--- config.mk ---
export PLATFORM = ihp-sg13g2
export DESIGN_NAME = uart_rx
export DESIGN_NICKNAME = d
export VERILOG_FILES = /design/src/rtl/uart_pkg.sv /design/src/rtl/uart_rx_sync.sv /design/src/rtl/uart_rx.sv
export SDC_FILE = /design/constraint.sdc
export NUM_CORES = 1
export LEC_CHECK = 0
export BUFFER_PORTS_ARGS = -buffer_cell sg13g2_buf_4
export CAP_MARGIN = 10
export CORE_MARGIN = 18
export CORE_UTILIZATION = 61
export DETAILED_ROUTE_END_ITERATION = 8
export GPL_TIMING_DRIVEN = 0
export PLACE_DENSITY = 0.95
export SLEW_MARGIN = 20
export SYNTH_ARGS = -nofsm -noshare
export SYNTH_HDL_FRONTEND = slang
export SYNTH_SLANG_ARGS = --single-unit
--- constraint.sdc ---
create_clock -name clock -period 2.52 [get_ports clock]
set_input_delay 0.252 -clock clock [delete_from_list [all_inputs] [get_ports clock]]
set_output_delay 0.252 -clock clock [all_outputs]
set_load 0.02 [all_outputs]
--- src/rtl/uart_pkg.sv ---
// Shared UART definitions: receive FSM state encoding and 8N1 frame line levels.
package uart_pkg;

  typedef enum logic [1:0] {
    IDLE  = 2'd0,
    START = 2'd1,
    DATA  = 2'd2,
    STOP  = 2'd3
  } rx_state_t;

  localparam logic START_BIT = 1'b0;
  localparam logic STOP_BIT  = 1'b1;
  localparam logic LINE_IDLE = 1'b1;

endpackage

--- src/rtl/uart_rx_sync.sv ---
// Two-flop synchronizer for the asynchronous serial line; resets to the idle (high) level.
module uart_rx_sync
  import uart_pkg::*;
(
  input  logic clock,
  input  logic reset,
  input  logic rx,
  output logic rx_s
);

  logic meta;

  always_ff @(posedge clock or negedge reset) begin
    if (!reset) begin
      meta <= LINE_IDLE;
      rx_s <= LINE_IDLE;
    end else begin
      meta <= rx;
      rx_s <= meta;
    end
  end

endmodule

--- src/rtl/uart_rx.sv ---
// 8N1 UART receiver: mid-bit sampling FSM, LSB-first shift register, and a valid/ready output byte register.
module uart_rx
  import uart_pkg::*;
#(
  parameter int unsigned COUNTER_SIZE          = 8,
  parameter int unsigned CLKS_PER_BIT          = 8,
  parameter int unsigned NUM_OF_BITS_IN_BUFFER = 8
) (
  input  logic                             clock,
  input  logic                             reset,
  input  logic                             rx,
  input  logic                             data_ready,
  output logic [NUM_OF_BITS_IN_BUFFER-1:0] data_out,
  output logic                             data_valid,
  output logic                             frame_error,
  output logic                             overrun,
  output logic                             busy
);

  localparam int unsigned BIT_W = (NUM_OF_BITS_IN_BUFFER > 1) ? $clog2(NUM_OF_BITS_IN_BUFFER) : 1;
  localparam logic [COUNTER_SIZE-1:0] HALF_M1  = COUNTER_SIZE'(CLKS_PER_BIT / 2 - 1);
  localparam logic [COUNTER_SIZE-1:0] FULL_M1  = COUNTER_SIZE'(CLKS_PER_BIT - 1);
  localparam logic [BIT_W-1:0]        LAST_IDX = BIT_W'(NUM_OF_BITS_IN_BUFFER - 1);

  if (CLKS_PER_BIT < 4) begin : g_bad_cpb
    $error("uart_rx: CLKS_PER_BIT must be at least 4");
  end
  if ((2 ** COUNTER_SIZE) <= CLKS_PER_BIT) begin : g_bad_cnt
    $error("uart_rx: COUNTER_SIZE too small for CLKS_PER_BIT");
  end

  rx_state_t                        state, next_state;
  logic                             rx_s;
  logic [COUNTER_SIZE-1:0]          count;
  logic [BIT_W-1:0]                 bit_idx;
  logic [NUM_OF_BITS_IN_BUFFER-1:0] shift_reg;
  logic [NUM_OF_BITS_IN_BUFFER:0]   shift_next;
  logic                             data_sample;
  logic                             stop_sample;
  logic                             load;
  logic                             fe_set;
  logic                             ov_set;

  uart_rx_sync u_sync (
    .clock (clock),
    .reset (reset),
    .rx    (rx),
    .rx_s  (rx_s)
  );

  always_ff @(posedge clock or negedge reset) begin
    if (!reset) state <= IDLE;
    else        state <= next_state;
  end

  always_comb begin
    next_state = state;
    unique case (state)
      IDLE:  if (rx_s == START_BIT) next_state = START;
      START: if (count == HALF_M1) next_state = (rx_s == START_BIT) ? DATA : IDLE;
      DATA:  if (count == FULL_M1 && bit_idx == LAST_IDX) next_state = STOP;
      STOP:  if (count == FULL_M1) next_state = IDLE;
      default: next_state = IDLE;
    endcase
  end

  always_comb begin
    data_sample = (state == DATA) && (count == FULL_M1);
    stop_sample = (state == STOP) && (count == FULL_M1);
    load        = stop_sample && (rx_s == STOP_BIT) && (!data_valid || data_ready);
    fe_set      = stop_sample && (rx_s != STOP_BIT);
    ov_set      = stop_sample && (rx_s == STOP_BIT) && data_valid && !data_ready;
    busy        = (state != IDLE);
    // Newest bit enters at the MSB so the first (LSB) bit ends up at bit 0.
    shift_next  = {rx_s, shift_reg};
  end

  always_ff @(posedge clock or negedge reset) begin
    if (!reset) begin
      count <= '0;
    end else if (state == IDLE || next_state != state || data_sample) begin
      count <= '0;
    end else begin
      count <= count + 1'b1;
    end
  end

  always_ff @(posedge clock or negedge reset) begin
    if (!reset) begin
      bit_idx   <= '0;
      shift_reg <= '0;
    end else if (data_sample) begin
      bit_idx   <= (bit_idx == LAST_IDX) ? '0 : bit_idx + 1'b1;
      shift_reg <= shift_next[NUM_OF_BITS_IN_BUFFER:1];
    end
  end

  // A load in the same cycle as a handshake keeps data_valid high with the new byte.
  always_ff @(posedge clock or negedge reset) begin
    if (!reset) begin
      data_out    <= '0;
      data_valid  <= 1'b0;
      frame_error <= 1'b0;
      overrun     <= 1'b0;
    end else begin
      frame_error <= fe_set;
      overrun     <= ov_set;
      if (load) begin
        data_out   <= shift_reg;
        data_valid <= 1'b1;
      end else if (data_valid && data_ready) begin
        data_valid <= 1'b0;
      end
    end
  end

endmodule

==> results, run 1 <==
- The final weighted congestion in routability-driven placement is 0.488.
- The initial cell density of the core is 62.7%.
- After filler insertion, the fill cell instance count of the layout stands at 175.
- The sum of Metal3 wire segment lengths after detailed routing is 1580 µm.
- At the worst endpoint, the required time is 2640 ps.
- Dividing the detail-routed wire length by the instance count gives 24.9 µm.
- The final standard cell count with taps included and fillers excluded is 156.
- The proportion of netlist area held by the largest area contributor is 63.3%.
- The analysis attributes to cell leakage a power of 0.0923 µW.
- The largest single stage delay on the critical path is 220 ps.
- The power per standard cell area is 438 mW/mm².
- In this run the worst path has a maximum fanout of 8.
- The die covers 0.0103 mm².
- The post-cts gate resize count is 0.
- The final count of hold timing violations is 0.
- The H-tree generated during clock tree synthesis spans 3 levels.
- TritonCTS built the clock tree.
- sg13g2_dfrbpq_1 takes more of the synthesized area than any other cell.
- The number of rows created at floorplan is 17.
- The clock root buffer is sg13g2_buf_2.
- Leaving out fill and tap cells, the most frequent cells in the layout are sg13g2_dfrbpq_1, sg13g2_buf_4, sg13g2_mux2_1.
- For this run, the top clock speed supported by timing is 625 MHz.
- Counting every net in the synthesized netlist gives 122.
- The tool flagged a number of max-cap violations equal to 0.
- The total I/O pin count is 16.
- By instance count, the cell type seen most on the critical path is sg13g2_buf_1.
- The initial antenna violation count is 0.
- The total via count in the routed design is 941.
- The cell area after synthesis is 0.00263 mm².
- For this run, the number of Yosys warnings is 1.
- The synthesized netlist devotes 2.41% of its cell area to compound gates.
- In this run, flip-flops and latches consume 67.1% of the power.
- By area, the combinational part of the netlist is dominated by simple AND/OR/NAND/NOR gates.
- Across all hold checks on the routed design, the worst slack comes to 133 ps.
- The element type at the critical path start is a flop.
- Each instance of the synthesized netlist takes up on average 22.3 µm².
- After detailed routing, the wire length on Metal2 is 2210 µm.
- Summing the sequential cell areas from Yosys gives 63.3% of the chip area.
- The tap cell count is 0.
- At the worst endpoint, the arrival time is 1720 ps.
- The number of clock buffers added by TritonCTS is 9.
- The highest ir drop seen on vdd is 0.00253 V.
- The critical path goes through buf_8 -> buf_1 -> nor4_2 -> nand3_1 -> nor2_1 -> buf_4 -> buf_1 -> mux2_1.
- The routed design has 3890 µm of wire.
- The overall die height is 102 µm.
- The share of cell area taken by muxes after synthesis is 11.0%.
- Entering global routing, the biggest net connects 9 pins.
- The antenna diode count is 0.
- The number of buffers and inverters on the critical path is 4.
- The type of element capturing the critical path is a flop.
- The number of max-fanout violations in the final report is 0.
- Of the total power, the clock network draws 15.2%.
- Counting every sink on the clock net gives 34.
- The top cell family by delay on the critical path is simple AND/OR/NAND/NOR gates.
- The core region is 0.00419 mm².
- The number of I/O port buffers is 15.
- In the synthesized netlist, the number of instances is 118.
- The die is 102 µm wide.
- Global routing finished with a remaining overflow of 0.
- By area the synthesized netlist is led by sg13g2_dfrbpq_1, sg13g2_mux2_1, sg13g2_nor2_1.
- Combinational cells account for 17.7% of the total power.
- The post-synthesis to final-layout area growth is 14.8%.
- The Metal4 wire length is 98 µm.
- The cell-internal power is 1040 µW.
- The xor and xnor fraction of the mapped netlist area is 4.97%.
- The via count of the first global-routing pass is 983.
- The final routed DRC violation total is 0.
- Setup slack closes at 919 ps.
- Dividing the detail-routed via count by the number of cells gives 6.03.
- Setup repair after global routing left no endpoint under its margin.
- The worst-margin pin slew is 295 ps.
- In this run, placement finished with an instance count of 141.
- For the worst-skew pair, the clock arrives at the later sink with an insertion delay of 240 ps.
- The setup TNS is 0 ps.
- The number of hold buffers added after cts is 0.
- Net switching is 21.8% of the power.
- The run finished with clean final reports.
- The final critical path time including I/O delays and setup is 1600 ps.
- In this run the tightest slew margin relative to its limit is 88.2%.
- In the finished design, the share of the clock period the worst path needs comes to 63.5%.
- The library cell used most frequently in the layout, excluding fill and tap cells, is sg13g2_dfrbpq_1.
- In this run the power spent charging and discharging nets is 289 µW.
- The final count of negative-setup-slack endpoints is 0.
- Once placement finished, the instance area stood at 0.00291 mm².
- The maximum number of buffers from clock root to sink is 2.
- Post-CTS timing repair inserted 0 buffers for setup.
- The number of library cell types mapped by synthesis is 25.
- The number of design-rule violations left by the first detailed-router iteration is 106.
- The min-delay analysis places its worst path in the category input pin to flop.
- The worst slack at placement is 955 ps.
- Global routing used 5.73% of the available tracks across all layers.
- The detailed router used layers up to and including Metal4.
- Clock-pin slew was measured on the worst setup and hold paths at 70 ps.
- Between clock sinks in the finished design, the worst skew comes to 13.3 ps.
- The global-route wire length before repair is 6370 µm.
- Of the cells placed in the final design, the portion with a size suffix greater than 1 is 18.6%.
- The highest-delay cell along the critical path is sg13g2_nor4_2.
- The count of state elements after synthesis is 34.
- Summing the areas of all and, or, nand and nor instances in the mapped netlist gives 15.0% of the synthesized area.
- The final-report max-slew violation count is 0.
- The post-detailed-route count of antenna-violating nets is 0.
- After legalization and detailed placement, the total HPWL measured 2900 µm.
- The post-layout instance area is 0.00302 mm².
- The net count of the finished layout is 156.
- For this run, the detailed router's first-pass iteration total came to 4.
- The critical path in this run is classified as flop to flop.
==> cells in the mapped netlist <==
cell and number:
sg13g2_a21o_1 1, sg13g2_a21oi_1 4, sg13g2_a221oi_1 1, sg13g2_and2_1 3, sg13g2_and3_1 2, sg13g2_and4_1 1, sg13g2_buf_2 1, sg13g2_buf_4 1
sg13g2_buf_8 1, sg13g2_dfrbpq_1 34, sg13g2_inv_1 7, sg13g2_mux2_1 16, sg13g2_nand2_1 4, sg13g2_nand2b_1 2, sg13g2_nand3_1 5, sg13g2_nand3b_1 2
sg13g2_nand4_1 2, sg13g2_nor2_1 15, sg13g2_nor2_2 1, sg13g2_nor2b_1 2, sg13g2_nor3_1 2, sg13g2_nor4_1 1, sg13g2_nor4_2 1, sg13g2_xnor2_1 5
sg13g2_xor2_1 4
==> routing by layer <==
layer   vias to the layer above  global-route usage, %
Metal5                        -                      0
Metal4                        0                      0
Metal3                       20                   8.02
Metal2                      426                   16.0
Metal1                      495                      -
==> metrics by stage <==
step	power, µW	utilization (%)
after floorplan	1060	-
after global placement	1110	67.9
after detailed placement	1130	69.3
after CTS	1330	72.0
after global routing	1380	72.0
final	1320	72.0
==> final timing paths <==
path	start	endpoint	slack, ps	cells after the start
worst max-delay path	count[3]	shift_reg[7]	920	8
worst min-delay path	rx	u_sync.meta	130	2
worst max register to register	count[3]	shift_reg[7]	920	8
worst min register to register	u_sync.meta	u_sync.rx_s	200	0
max in group asynchronous	reset	data_out[5]	1860	3
min in group asynchronous	reset	shift_reg[3]	360	2
==> cells by family after synthesis <==
group | Yosys count
AOI/OAI and AO/OA | 6
xor gates and xnor gates | 9
buffers and inverters | 10
DFF | 34
muxes | 16
and+or+nand+nor | 43
==> final cells by class <==
type	instances	area, µm²	area share [%]
Inverter	7	38.1	1.26
Multi-Input combinational cell	74	880	29.1
Clock buffer	9	81.6	2.70
Timing Repair Buffer	23	276	9.13
Buffer	3	47.2	1.56
Clock inverter	6	32.7	1.08
Sequential cell	34	1670	55.1
==> power groups by stage <==
stage / registers (µW) / clock network, µW / logic, µW
6_report: 888 / 201 / 235
5_1_grt: 892 / 230 / 262
4_1_cts: 887 / 208 / 236
3_5_place_dp: 898 / 0 / 235
3_3_place_gp: 892 / 0 / 215
2_1_floorplan: 890 / 0 / 169
Note: power is estimated with default switching activity, not from simulation.
==> run 2: changes to the inputs <==
--- a/config.mk
+++ b/config.mk
@@ -5,13 +5,14 @@
 export SDC_FILE = /design/constraint.sdc
 export NUM_CORES = 1
 export LEC_CHECK = 0
+export ABC_AREA = 1
 export BUFFER_PORTS_ARGS = -buffer_cell sg13g2_buf_4
 export CAP_MARGIN = 10
 export CORE_MARGIN = 18
-export CORE_UTILIZATION = 61
+export CORE_UTILIZATION = 56
 export DETAILED_ROUTE_END_ITERATION = 8
 export GPL_TIMING_DRIVEN = 0
-export PLACE_DENSITY = 0.95
+export PLACE_DENSITY = 0.92
 export SLEW_MARGIN = 20
 export SYNTH_ARGS = -nofsm -noshare
 export SYNTH_HDL_FRONTEND = slang
==> constraint.sdc (replaced) <==
create_clock -name clock -period 1.55 [get_ports clock]
set_input_delay 0.155 -clock clock [delete_from_list [all_inputs] [get_ports clock]]
set_output_delay 0.155 -clock clock [all_outputs]
set_load 0.02 [all_outputs]
==> results, run 2 <==
- The flow ran to the end, and the final reports show no timing, DRC or antenna violations.
- The floorplan die area is 0.0109 mm².
- The post-detailed-route count of antenna-violating nets is 0.
- For this run the aggregate overflow at the end of global routing stands at 0.
- The final count of hold timing violations is 0.
- The final critical path takes up 80.5% of the cycle.
- At the pin with the least slew margin, the transition time is 228 ps.
- The global router's overall resource usage is 6.08%.
- In this run the tool buffered the top-level ports with 15 buffer cells.
- The setup TNS is 0 ps.
- The TritonCTS clock tree is done.
- The congestion estimate from routability-driven global placement came to 0.440.
- The mapped netlist covers 0.00263 mm².
- The number of max-fanout violations in the final report is 0.
- In the synthesized netlist, the cells that appear most often are sg13g2_dfrbpq_1, sg13g2_nand2_1, sg13g2_inv_1, sg13g2_nor2_1, sg13g2_nand3_1.
- The proportion of netlist area held by the largest area contributor is 63.3%.
- The top flip-flop cell by instance count after synthesis is sg13g2_dfrbpq_1.
- The final standard cell count with taps included and fillers excluded is 187.
- The worst slack on hold paths is 32.1 ps.
- The startpoint of the most critical hold path is rx.
- Setup repair after global routing left no endpoint under its margin.
- The type of the tightest min-delay check is input pin to flop.
- The power after layout is 2480 µW.
- The final count of negative-setup-slack endpoints is 0.
- Measured along the x axis, the die boundary spans 105 µm.
- The most common cell in the netlist is sg13g2_dfrbpq_1.
- STA puts the critical path data required time at 1650 ps.
- The final critical path time including I/O delays and setup is 1250 ps.
- The clock tree synthesis step divided the H-tree into 3 levels.
- In this run the static leakage power is 0.104 µW.
- The number of cell instances on the worst register-to-register path is 7.
- Leaving out fill and tap cells, the most frequent cell in the layout is sg13g2_dfrbpq_1.
- Static timing analysis puts the maximum clock frequency at 801 MHz.
- The routed length per placed instance is 22.2 µm.
- Once the floorplan was initialized, standard cells occupied 60.1% of the core.
- The number of rows created at floorplan is 17.
- The initial antenna violation count is 0.
- Entering global routing, the biggest net connects 9 pins.
- The number of synthesis warnings is 1.
- The placed instances occupy a cell area of 0.00291 mm².
- The clock root buffer is sg13g2_buf_2.
- The endpoint of the worst hold-timing path is u_sync.meta.
- The final routed DRC violation total is 0.
- The reported max-cap violation count is 0.
- The library cells used most frequently in the layout, excluding fill and tap cells, are sg13g2_dfrbpq_1, sg13g2_nand2_1, sg13g2_inv_1.
- In this run the vertical extent of the chip is 105 µm.
- The TritonCTS buffer count is 9.
- STA classifies the critical path endpoint as a flop.
- The global-route wire length before repair is 7140 µm.
- Post-CTS repair changed the size of 0 cells.
- The worst hold path passes through 2 cells.
- In this run, the number of DRC markers left after iteration 0 of detailed routing was 72.
- For this floorplan the total number of well-tap instances is 0.
- The number of detailed-route iterations in the first pass is 4.
- The worst clock skew is 8.03 ps.
- The clock-pin slew on the worst setup and hold paths is 60 ps.
- The post-route netlist has 18.2% of its cells at a drive strength greater than 1.
- The total via count in the routed design is 1109.
- The highest ir drop seen on vdd is 0.00237 V.
- After synthesis the netlist holds a flip-flop and latch count of 34.
- The total area inside the core boundary comes to 0.00438 mm².
- The via count of the first global-routing pass is 1131.
- The total number of clock tree sinks is 34.
- Ranked by total cell area, the synthesized netlist is headed by sg13g2_dfrbpq_1, sg13g2_nand2_1, sg13g2_nand3_1.
- The endpoint identified for the worst register-to-register timing path is shift_reg[5].
- The clock insertion delay at the later pin of the skew report is 230 ps.
- Summed over all instances, the cell type with the most area after synthesis is sg13g2_dfrbpq_1.
- In this run the critical register-to-register path is launched from count[0].
- The power per standard cell area is 822 mW/mm².
- In the routed layout, each cell is associated on average with a via count of 5.93.
- The post-synthesis net count is 153.
- Counting tap cells, the placed design contains a total of 172 instances.
- The cell count after synthesis came out at 149.
- In this run the register-to-register setup slack is 300 ps.
- 0 antenna diodes ended up in the layout.
- The half-perimeter wire length after detailed placement is 3120 µm.
- The final-report max-slew violation count is 0.
- A synthesized cell averages 17.7 µm².
- The overall routed net length is 4150 µm.
- Hold repair after CTS inserted 0 buffers.
- After filler insertion, the fill cell instance count of the layout stands at 189.
- Pin placement for this block handled 16 I/O pins.
- The critical-path maximum fanout is 8.
- The worst setup path is launched from a flop.
- For this run, the post-layout net count is 187.
- The data arrival at the endpoint of the critical path is 1350 ps.
- For this run, the register share of the synthesized area comes to 63.3%.
- The worst slew margin relative to its limit is 90.9%.
- The total setup buffers inserted after CTS is 0.
- Counting along the longest clock path gives a buffer depth of 2.
- The number of library cell types mapped by synthesis is 21.
- The post-layout instance area is 0.00302 mm².
- The critical setup path kind is flop to flop.
- Relative to the synthesized area, the layout overhead comes to 14.8%.
==> run 2: changes by cell type after synthesis, moves of 3 or more <==
cell and change:
sg13g2_nand2_1 +26, sg13g2_mux2_1 -15, sg13g2_nand3_1 +8, sg13g2_o21ai_1 +8, sg13g2_inv_1 +7, sg13g2_nor3_1 +6
sg13g2_and2_1 -3, sg13g2_nor2b_2 +3, sg13g2_xnor2_1 -3, sg13g2_xor2_1 -3
==> run 2: cells by family after synthesis <==
group,count (synthesis),synth area share [%]
simple gates,80,25.5
flops,34,63.3
buf+inv,17,4.07
compound gates,14,4.82
xor+xnor,3,1.65
mux,1,0.689
==> run 2: report_power, final <==
group          total (µW)  internal (µW)  switching [µW]
Combinational         501            212             289
Sequential           1660           1540             116
Clock                 326            126             200
==> run 2: cell type report <==
type	instances	area (µm²)	share of cell area, %
multi-input cells	98	860	28.5
inverters	14	76.2	2.52
repair buffers	23	276	9.12
plain buffers	3	30.8	1.02
clock inverters	6	32.7	1.08
clock buffers	9	81.6	2.70
flip-flops and latches	34	1670	55.1
==> run 2: layer usage <==
metal	vias to the layer above	routed length [µm]	track usage, %
Metal1	580	-	-
Metal2	508	2460	17.7
Metal3	21	1610	7.88
Metal4	0	80	0.0896
Metal5	-	0	0
==> run 2: worst max path at each step <==
stage	from	slack, ps	to
after CTS	count[0]	320	shift_reg[5]
after global routing	count[0]	180	data_out[4]
after detailed placement	count[0]	340	shift_reg[5]
final	count[0]	300	shift_reg[5]
after global placement	count[0]	490	data_out[4]
after floorplan	count[0]	610	bit_idx[2]
==> run 2: through the flow <==
| stage | setup WS, ps | utilization [%] |
|---|---|---|
| final | 302 | 69.0 |
| after global routing | 178 | 69.0 |
| after CTS | 316 | 69.0 |
| after detailed placement | 335 | 66.4 |
| after global placement | 490 | 65.1 |
| after floorplan | 610 | - |
==> run 2: worst max-delay path, stage by stage, from the launching register on <==
cell	delay, ps
sg13g2_dfrbpq_1	220
sg13g2_nand2_2	80
sg13g2_nor2_2	140
sg13g2_nor2b_2	160
sg13g2_nand2_2	130
sg13g2_buf_4	120
sg13g2_buf_1	140
sg13g2_o21ai_1	130
==> run 3: changes to the inputs <==
==> constraint.sdc (replaced) <==
create_clock -name clock -period 1.2 [get_ports clock]
set_input_delay 0.12 -clock clock [delete_from_list [all_inputs] [get_ports clock]]
set_output_delay 0.12 -clock clock [all_outputs]
set_load 0.02 [all_outputs]
==> results, run 3 (synthesis results as in run 2) <==
- The number of max-fanout violations in the final report was 0.
- The reported max-cap violation count is 0.
- The number of design-rule violations left by the first detailed-router iteration is 96.
- The HPWL after detailed placement is 3120 µm.
- The largest net degree at the start of global routing is 9.
- Leaving out fill and tap cells, the most frequent cell in the layout is sg13g2_nand2_1.
- The worst clock skew is 9.32 ps.
- The flow ran to the end, and the final reports show no timing, DRC or antenna violations.
- The portion of total power attributed to sequential cells is 65.0%.
- In this run the worst hold path is classified as input pin to asynchronous set/reset pin.
- The die covers 0.0109 mm².
- Across the VDD grid, the largest voltage drop is 0.00815 V.
- The final critical path time including I/O delays and setup is 1200 ps.
- The share of total power in combinational logic is 22.3%.
- The overall routed net length is 5040 µm.
- The power per standard cell area is 1050 mW/mm².
- The width of the chip is 105 µm.
- The Metal4 wire length is 399 µm.
- The switching portion of total power is 25.7%.
- The total number of clock tree sinks is 34.
- For this block, wires on Metal2 add up to 2800 µm.
- In this run, the clock network consumes 12.7% of the power.
- The initial cell density of the core is 60.1%.
- The average via count per standard cell is 6.31.
- The total via count in the routed design is 1261.
- The total overflow left after global routing is 0.
- At the pin with the least slew margin, the transition time is 224 ps.
- For this run, the detailed router's first-pass iteration total came to 4.
- From synthesis to final layout, the design area changed by 19.9%.
- The data arrival at the endpoint of the critical path is 1310 ps.
- Clock-pin slew was measured on the worst setup and hold paths at 60 ps.
- The worst slack on hold paths is 58.2 ps.
- The via count of the first global-routing pass is 1165.
- The cell-internal power is 2470 µW.
- The worst slew margin relative to its limit is 91.1%.
- Of all nets on the critical path, the largest fanout is 8.
- The net switching power of the design is 855 µW.
- The global-route wire length before repair is 7290 µm.
- The antenna diode count is 0.
- The highest clock rate is 835 MHz.
- The share of layout cells above drive strength 1 is 22.5%.
- The sum of Metal3 wire segment lengths after detailed routing is 1840 µm.
- The worst setup path is captured at a flop.
- Global routing used 6.20% of the available tracks.
- The library cells used most frequently in the layout, excluding fill and tap cells, are sg13g2_nand2_1, sg13g2_dfrbpq_1, sg13g2_inv_1.
- The total leakage power is 0.100 µW.
- In this run the deepest clock path goes through 2 buffers.
- During I/O placement, the number of pins put on the boundary was 16.
- Routability-driven placement finished with a final weighted congestion of 0.440.
- For the worst setup path, the data required time is 1310 ps.
- The routed length per placed instance is 25.2 µm.
- The share of the cycle needed by the critical path after routing is 99.8%.
- The die is 105 µm tall.
- The final standard cell utilization of the core is 72.1%.
- The number of clock buffers added by TritonCTS is 9.
- The floorplan step defined a core boundary enclosing 0.00438 mm².
- The initial antenna violation count came to 0.
- The element type at the critical path start is a flop.
- The final-report max-slew violation count was 0.
- The post-detailed-route count of antenna-violating nets is 0.
- The TritonCTS clock tree is done.
- The final count of negative-setup-slack endpoints is 0.
- The net count of the finished layout is 200.
- The H-tree was split into 3 levels.
- The final routed DRC violation total is 0.
- For the worst-skew pair, the clock arrives at the later sink with an insertion delay of 240 ps.
- The tap cell count is 0.
- Clock tree synthesis selected as its root buffer the cell sg13g2_buf_2.
- The final count of hold timing violations came to 0.
- The number of I/O port buffers is 15.
- After floorplanning, the core was divided into 17 placement rows.
- The critical setup path kind is flop to flop.
## run 3: area by class of cell
cell class | instances | area (µm²)
plain buffers | 3 | 30.8
clock buffers | 9 | 81.6
clock inverters | 6 | 32.7
fillers | 166 | 1220
inverters | 14 | 76.2
multi-input cells | 98 | 875
flip-flops and latches | 34 | 1670
repair buffers | 36 | 386
## run 3: metal layers
metal   part of all wire (%)  up-vias  GRT usage, %
Metal3                    37       80          8.04
Metal4                   7.9        0         0.179
Metal5                     0        -             0
Metal1                     -      602             -
Metal2                    56      579          17.9
## run 3: what timing repair did
| item | CTS | global route |
|---|---|---|
| pin swaps | 1 | 5 |
| endpoints found under the hold margin | 1 | 0 |
| cloned | 0 | 0 |
| hold buffers | 1 | 0 |
| gates resized for setup | 0 | 10 |
| endpoints found under the setup margin | 13 | 21 |
| setup buffers | 3 | 9 |
## run 3: path summary, 6_finish.rpt
path	startpoint	end	slack, ps	cells after the start
worst max-delay path	count[0]	data_out[6]	2	9
worst min-delay path	reset	state[1]	60	1
worst max register to register	count[0]	data_out[6]	2	9
worst min register to register	u_sync.meta	u_sync.rx_s	200	0
max in group asynchronous	reset	count[2]	590	3
min in group clock	u_sync.meta	u_sync.rx_s	200	0
## run 3: worst max-delay path: stages (launching register included)
cell and delay [ps]:
sg13g2_dfrbpq_2 210, sg13g2_nand2_2 70, sg13g2_nor2_2 110, sg13g2_nand3_1 170, sg13g2_nor3_2 100, sg13g2_nand3_1 80
sg13g2_buf_2 100, sg13g2_buf_2 110, sg13g2_nand2_1 60, sg13g2_nand2_1 70
## run 3: power by group through the flow
stage          Combinational (µW)  Sequential [µW]  Clock (µW)
2_1_floorplan                 374             2170           0
3_3_place_gp                  592             2140           0
3_5_place_dp                  634             2160           0
4_1_cts                       664             2140         431
5_1_grt                       818             2180         477
6_report                      741             2160         423
## run 3: stage by stage
stage | instances | cell area (µm²) | setup slack (ps) | total power [µW] | TNS, ps
final | 200 | 3160 | 2.33 | 3320 | 0
after global routing | 200 | 3160 | -86.4 | 3470 | -457
after CTS | 191 | 3060 | 10.3 | 3230 | 0
after detailed placement | 172 | 2910 | -14.5 | 2800 | -16.6
after global placement | 164 | 2850 | 140 | 2740 | 0
after floorplan | 149 | 2630 | 260 | 2540 | 0
